**config.mk**
```make
export PLATFORM = asap7
export DESIGN_NAME = instr_fetch_unit_flat
export DESIGN_NICKNAME = d
export VERILOG_FILES = /design/src/rtl/rv32i_fetch_pkg.sv /design/src/rtl/instr_fetch_unit_if.sv /design/src/rtl/fetch_next_pc.sv /design/src/rtl/instr_fetch_unit.sv /design/src/flat_wrapper.sv
export SDC_FILE = /design/constraint.sdc
export NUM_CORES = 1
export LEC_CHECK = 0
export BUFFER_PORTS_ARGS = -buffer_cell BUFx2_ASAP7_75t_R
export CORE_ASPECT_RATIO = 0.75
export CORE_UTILIZATION = 30
export CORNER = TC
export DETAILED_ROUTE_END_ITERATION = 7
export PLACE_DENSITY_LB_ADDON = 0.3
export SLEW_MARGIN = 30
export SYNTH_ARGS = -nofsm -noshare
export SYNTH_HDL_FRONTEND = slang
export SYNTH_SLANG_ARGS = --single-unit
```
**constraint.sdc**
```tcl
# times in ps, capacitances in fF
create_clock -name clk -period 890 [get_ports clk]
set_clock_uncertainty 5 [all_clocks]
set_input_delay 178 -clock clk [delete_from_list [all_inputs] [get_ports clk]]
set_output_delay 178 -clock clk [all_outputs]
set_load 2 [all_outputs]
```
**src/rtl/rv32i_fetch_pkg.sv**
```systemverilog
// Shared types and constants for the RV32I fetch stage.
package rv32i_fetch_pkg;

    typedef enum logic [1:0] {
        PC_SEQ  = 2'd0,
        PC_TGT  = 2'd1,
        PC_JALR = 2'd2,
        PC_RSVD = 2'd3
    } pc_sel_e;

    typedef enum logic [1:0] {
        FETCH = 2'd0,
        HOLD  = 2'd1,
        FAULT = 2'd2
    } fetch_state_e;

    localparam logic [31:0] NOP_INSTR = 32'h0000_0013;

    function automatic logic is_word_aligned(input logic [31:0] addr);
        return addr[1:0] == 2'b00;
    endfunction

endpackage

```
**src/rtl/instr_fetch_unit_if.sv**
```systemverilog
// Fetch-stage signal bundle between control unit / ROM and the fetch unit.
interface instr_fetch_unit_if;
    logic        fetch_en;
    logic        pc_update;
    logic [1:0]  pc_sel;
    logic [31:0] pc_target;
    logic [31:0] instr_addr;
    logic [31:0] instr_data;
    logic [31:0] ir;
    logic [31:0] ir_pc;
    logic [31:0] ir_pc_plus4;
    logic        ir_valid;
    logic        misalign_err;
    logic        range_err;
    logic [31:0] retired_cnt;

    modport master (
        output fetch_en, pc_update, pc_sel, pc_target, instr_data,
        input  instr_addr, ir, ir_pc, ir_pc_plus4, ir_valid,
               misalign_err, range_err, retired_cnt
    );

    modport slave (
        input  fetch_en, pc_update, pc_sel, pc_target, instr_data,
        output instr_addr, ir, ir_pc, ir_pc_plus4, ir_valid,
               misalign_err, range_err, retired_cnt
    );
endinterface

```
**src/rtl/fetch_next_pc.sv**
```systemverilog
// Next-PC selection and alignment check; purely combinational.
module fetch_next_pc
    import rv32i_fetch_pkg::*;
(
    input  logic [31:0] pc,
    input  pc_sel_e     pc_sel,
    input  logic [31:0] pc_target,
    output logic [31:0] next_pc,
    output logic        misaligned
);

    always_comb begin
        next_pc = pc + 32'd4;
        case (pc_sel)
            PC_TGT:  next_pc = pc_target;
            // jalr drops bit 0 before the alignment check, so odd targets can still be legal
            PC_JALR: next_pc = pc_target & ~32'd1;
            default: next_pc = pc + 32'd4;
        endcase
    end

    assign misaligned = !is_word_aligned(next_pc);

endmodule

```
**src/rtl/instr_fetch_unit.sv**
```systemverilog
// Fetch stage: PC register, instruction register, fetch FSM and retire counter.
//
// state | meaning
// FETCH | PC drives ROM; capture word into ir when fetch_en, or trap out-of-range PC
// HOLD  | ir stable for decode/execute; pc_update retires and selects next PC
// FAULT | misaligned or out-of-range fetch; terminal until reset
module instr_fetch_unit
    import rv32i_fetch_pkg::*;
#(
    parameter logic [31:0] RESET_PC  = 32'h0000_0000,
    parameter int unsigned ROM_DEPTH = 256
) (
    input logic               clk,
    input logic               reset,
    instr_fetch_unit_if.slave bus
);

    localparam logic [31:0] PC_LIMIT = 32'(ROM_DEPTH * 4);

    fetch_state_e state, state_nxt;

    logic [31:0] pc;
    logic [31:0] ir;
    logic [31:0] ir_pc;
    logic        ir_valid;
    logic        misalign_err;
    logic        range_err;
    logic [31:0] retired_cnt;

    logic [31:0] next_pc;
    logic        next_misaligned;
    logic        pc_out_of_range;

    logic ir_load;
    logic pc_load;
    logic retire;
    logic set_misalign;
    logic set_range;
    logic drop_valid;

    fetch_next_pc u_next_pc (
        .pc         (pc),
        .pc_sel     (pc_sel_e'(bus.pc_sel)),
        .pc_target  (bus.pc_target),
        .next_pc    (next_pc),
        .misaligned (next_misaligned)
    );

    assign pc_out_of_range = pc >= PC_LIMIT;

    always_ff @(posedge clk or negedge reset) begin
        if (!reset) begin
            state <= FETCH;
        end else begin
            state <= state_nxt;
        end
    end

    always_comb begin
        state_nxt    = state;
        ir_load      = 1'b0;
        pc_load      = 1'b0;
        retire       = 1'b0;
        set_misalign = 1'b0;
        set_range    = 1'b0;
        drop_valid   = 1'b0;
        case (state)
            FETCH: begin
                if (pc_out_of_range) begin
                    set_range = 1'b1;
                    state_nxt = FAULT;
                end else if (bus.fetch_en) begin
                    ir_load   = 1'b1;
                    state_nxt = HOLD;
                end
            end
            HOLD: begin
                if (bus.pc_update) begin
                    // a faulting instruction still counts as retired
                    retire     = 1'b1;
                    drop_valid = 1'b1;
                    if (next_misaligned) begin
                        set_misalign = 1'b1;
                        state_nxt    = FAULT;
                    end else begin
                        pc_load   = 1'b1;
                        state_nxt = FETCH;
                    end
                end
            end
            FAULT:   state_nxt = FAULT;
            default: state_nxt = FAULT;
        endcase
    end

    always_ff @(posedge clk or negedge reset) begin
        if (!reset) begin
            pc           <= RESET_PC;
            ir           <= NOP_INSTR;
            ir_pc        <= RESET_PC;
            ir_valid     <= 1'b0;
            misalign_err <= 1'b0;
            range_err    <= 1'b0;
            retired_cnt  <= 32'd0;
        end else begin
            if (ir_load) begin
                ir       <= bus.instr_data;
                ir_pc    <= pc;
                ir_valid <= 1'b1;
            end else if (drop_valid) begin
                ir_valid <= 1'b0;
            end
            if (pc_load) begin
                pc <= next_pc;
            end
            if (retire) begin
                retired_cnt <= retired_cnt + 32'd1;
            end
            if (set_misalign) begin
                misalign_err <= 1'b1;
            end
            if (set_range) begin
                range_err <= 1'b1;
            end
        end
    end

    assign bus.instr_addr   = pc;
    assign bus.ir           = ir;
    assign bus.ir_pc        = ir_pc;
    assign bus.ir_pc_plus4  = ir_pc + 32'd4;
    assign bus.ir_valid     = ir_valid;
    assign bus.misalign_err = misalign_err;
    assign bus.range_err    = range_err;
    assign bus.retired_cnt  = retired_cnt;

endmodule
```
**src/flat_wrapper.sv**
```systemverilog
// flat-port wrapper written by rule: the top's interface ports become plain ports
module instr_fetch_unit_flat import rv32i_fetch_pkg::*;
#(
    parameter logic [31:0] RESET_PC  = 32'h0000_0000,
    parameter int unsigned ROM_DEPTH = 256
)
  (clk, reset, bus_fetch_en, bus_pc_update, bus_pc_sel, bus_pc_target, bus_instr_data, bus_instr_addr, bus_ir, bus_ir_pc, bus_ir_pc_plus4, bus_ir_valid, bus_misalign_err, bus_range_err, bus_retired_cnt);
  instr_fetch_unit_if bus_i ();
  input logic clk;
  input logic reset;
  input wire logic [$bits(bus_i.fetch_en)-1:0] bus_fetch_en;
  input wire logic [$bits(bus_i.pc_update)-1:0] bus_pc_update;
  input wire logic [$bits(bus_i.pc_sel)-1:0] bus_pc_sel;
  input wire logic [$bits(bus_i.pc_target)-1:0] bus_pc_target;
  input wire logic [$bits(bus_i.instr_data)-1:0] bus_instr_data;
  output wire logic [$bits(bus_i.instr_addr)-1:0] bus_instr_addr;
  output wire logic [$bits(bus_i.ir)-1:0] bus_ir;
  output wire logic [$bits(bus_i.ir_pc)-1:0] bus_ir_pc;
  output wire logic [$bits(bus_i.ir_pc_plus4)-1:0] bus_ir_pc_plus4;
  output wire logic [$bits(bus_i.ir_valid)-1:0] bus_ir_valid;
  output wire logic [$bits(bus_i.misalign_err)-1:0] bus_misalign_err;
  output wire logic [$bits(bus_i.range_err)-1:0] bus_range_err;
  output wire logic [$bits(bus_i.retired_cnt)-1:0] bus_retired_cnt;
  assign bus_i.fetch_en = bus_fetch_en;
  assign bus_i.pc_update = bus_pc_update;
  assign bus_i.pc_sel = bus_pc_sel;
  assign bus_i.pc_target = bus_pc_target;
  assign bus_i.instr_data = bus_instr_data;
  assign bus_instr_addr = bus_i.instr_addr;
  assign bus_ir = bus_i.ir;
  assign bus_ir_pc = bus_i.ir_pc;
  assign bus_ir_pc_plus4 = bus_i.ir_pc_plus4;
  assign bus_ir_valid = bus_i.ir_valid;
  assign bus_misalign_err = bus_i.misalign_err;
  assign bus_range_err = bus_i.range_err;
  assign bus_retired_cnt = bus_i.retired_cnt;
  instr_fetch_unit #(.RESET_PC(RESET_PC), .ROM_DEPTH(ROM_DEPTH)) u_core (.clk(clk), .reset(reset), .bus(bus_i));
endmodule
```
==> results.md <==
* Hold Path Class: reg2reg
* Worst Path Arrival at 441 ps
* Reg2Reg Depth at 8
* Placement Cell Area at 130 µm²
* Hold Crit Start: u_core.bus.ir_valid$_DFFE_PN0P_
* Max-slew headroom at a little over a third
* Cell Pwr Density at 2850 nW/µm²
* Synthesized flop and latch total at 133
* Max Buffers Root-to-Sink at 2
* Outcome: complete, no violations
* M4 wire len at between 300 and 400 µm
* Minimum clock period after layout at approximately 620 ps
* Area delta synth->final at 30.5%
* PortBufs at approximately 230
* ANT nets after route at 0
* Critical path class: reg2out
* First-pass detailed-route iteration total at 4
* CTS Root Cell: BUFx8
* Critical Path End Type: primary output
* Setup Buffers After CTS at 0
* Area of the die at 434 µm²
* HPWL after DPL at 2040 µm
* WL/cell at 2.22 µm
* Clock slew at reported path FFs at about 12 ps
* Post-CTS Resized at 0
* Required @ worst endpoint at approximately 710 ps
* Tcrit/Tclk final at between 70% and 80%
* N_diodes at 0
* Detailed Route Iter0 Violations at 183
* I/O Pins at roughly 230
* Clk sinks at 133
* Clock share of power at approximately three fifths
* Final hold slack at approximately 51 ps
* Cell internal pwr at ~0.29 mW
* Num rows at 60
* Setup TNS at 0 ps
* RSZ-0062 raised after global routing: no
* Width of the die at between 20 and 25 µm
* Worst slew pin tran at roughly 200 ps
* Global Route Usage Sum at 7.59%
* Mapped Cells at approximately 760
* Yosys warning count at 1
* Design area at about 140 µm²
* Largest net degree at the start of global routing at 76
* Overflow after GRT at 0
* Crit path max fanout at 8
* F_max at 1600 MHz
* CP Launch Type: register
* Final WS setup at roughly 270 ps
* Layout cell share with drive strength beyond 1 at between 30 and 40%
* Worst Setup SP: u_core.bus.ir_pc[2]$_DFFE_PN0P_
* Worst R2R Start: u_core.bus.instr_addr[17]$_DFFE_PN0P_
* CTS tree: done
* Top cells by area, synth: DFFASRHQNx1 (47%), XNOR2x2 (6.6%), INVx1 (6.0%)
* Sequential share of power at 30.0%
* Syn avg cell area at roughly 0.14 µm²
* DRC Markers at 0
* Design Power at approximately 0.40 mW
* Post-Syn Area at roughly 110 µm²
* WHS Path Cells at 1
* Cell variety after synth at 35
* Wire length on M2 at between 1000 and 1500 µm
* P_sw at between 0.1 and 0.15 mW
* Pre-CTS worst setup slack at ~350 ps
* Max-slew violations at 0
* H-tree lvl count at 4
* Post-layout util at 39.5%
* Final setup vio count at 0
* Final WL at 2760 µm
* Core Region at 351 µm²
* Initial core utilization at a little under a third
* RD Place Congestion at between 0.5 and 0.6
* Power share of the combinational group at under 10%
* Maximum Capacitance Violations at 0
* Die height at ~18 µm
* Vias at 8,479
* Static Leak at ~110 nW
* Non-Filler Instances at 1,242
* Final Hold Viols at 0
* Vias in the first global route at 7,657
* Nets at between 1,000 and 1,500
* First-pass GRT wire length at approximately 4200 µm
* Top cell type's share of synthesized area at a little under half
* Sw Share at between 20% and 30%
* TritonCTS buffer count at 17
* Post-synth top area cell: DFFASRHQNx1
* Peak supply drop at roughly 1.7 mV
* Clock latency on the worst-skew pair at 79 ps
* M3 WL at ~1200 µm
* Dpl cells at roughly 1,200
* Hold-fix buffers, CTS at 0
* Vias per cell at between 6 and 7
* Seq/Total Area, Yosys at 47.5%
==> sequential cells by signal, summed over array words and instances (netlist names) <==
name,flops
u_core.bus.range_err,1
u_core.bus.ir_valid,1
u_core.bus.ir,32
u_core.bus.instr_addr,32
u_core.state,2
u_core.bus.misalign_err,1
u_core.bus.ir_pc,32
u_core.bus.retired_cnt,32
==> Yosys cell counts <==
cell type / count
AND4x1: 4
XOR2x2: 2
OA21x2: 25
AO22x1: 13
BUFx3: 3
BUFx2: 38
AOI22x1: 7
AND2x2: 40
OR5x1: 12
XNOR2x1: 4
BUFx6f: 1
AO22x2: 1
AO31x2: 1
INVx1: 146
DFFASRHQNx1: 133
OR4x1: 34
OA31x2: 1
TIEHIx1: 1
OR2x2: 13
OR3x1: 49
NOR3x1: 2
AO221x1: 2
NAND2x1: 11
OA22x2: 2
AO21x1: 72
NOR2x1: 17
AND3x1: 41
AO32x1: 4
OA211x2: 5
XNOR2x2: 44
AOI211x1: 1
OAI22x1: 7
AND5x1: 2
OAI21x1: 16
AOI21x1: 4
==> routing by layer <==
metal | vias to the layer above | part of all wire [%] | track usage, %
M2 | 4675 | 43 | 19.5
M7 | - | 0 | 0
M3 | 599 | 42 | 12.9
M5 | 0 | 3.3 | 2.22
M4 | 125 | 12 | 3.13
M1 | 3080 | - | -
M6 | 0 | 0 | 0
==> worst paths after layout <==
path / to / slack, ps
worst max-delay path: bus_ir_pc_plus4[26] / 266
worst min-delay path: u_core.bus.ir_valid$_DFFE_PN0P_ / 51
worst max register to register: u_core.bus.ir[23]$_DFFE_PN0P_ / 473
worst min register to register: u_core.bus.ir_valid$_DFFE_PN0P_ / 51
max in group asynchronous: u_core.bus.instr_addr[18]$_DFFE_PN0P_ / 623
min in group asynchronous: u_core.bus.ir[3]$_DFFE_PN0P_ / 89
==> power groups by stage <==
stage          sequential [mW]  combinational, mW  clock, mW
4_1_cts                  0.119             0.0371      0.241
5_1_grt                  0.119             0.0416      0.248
6_report                 0.119             0.0391      0.238
2_1_floorplan            0.120             0.0235          0
3_3_place_gp             0.121             0.0369          0
3_5_place_dp             0.121             0.0370          0
==> final cells by class <==
class                      count  area (µm²)
tie                          133        5.82
inverter                     146        6.39
clock buffer                  26        6.59
sequential                   133        50.4
fill                        1796         212
tap                          120        3.50
clock inverter                 5       0.437
timing repair buffer         243        19.2
multi-input combinational    436        46.2
==> cell usage in the layout, fill, tap and decap left out, types with 4 or more instances in the layout <==
cell type,count
OAI21x1,16
AOI22x1,7
OR2x2,13
OR4x1,34
XNOR2x2,44
BUFx10,4
AOI21x1,4
BUFx2,235
AND3x1,41
AND2x2,40
AO22x1,13
DFFASRHQNx1,133
OR3x1,49
AO32x1,4
NAND2x1,11
AND4x1,4
AO21x1,72
BUFx16f,18
OA211x2,5
XNOR2x1,4
OR5x1,12
INVx1,146
NOR2x1,17
OA21x2,25
TIEHIx1,133
OAI22x1,7
BUFx3,4
==> cell families after synthesis <==
group	after synthesis	share of synthesized area, %
AND/OR/NAND/NOR	225	19.6
other	1	0.0412
buffers and inverters	188	9.00
flip-flops	133	47.5
XOR/XNOR	50	7.60
AO/OA/AOI/OAI	161	16.3
==> worst max-delay path, cell delays in order (launching register included) <==
cell         delay, ps
DFFASRHQNx1         73
OR5x1               60
OR4x1               67
OR3x1               64
OR4x1               50
XNOR2x1             23
BUFx2               23
(Power assumes the default switching activity.)
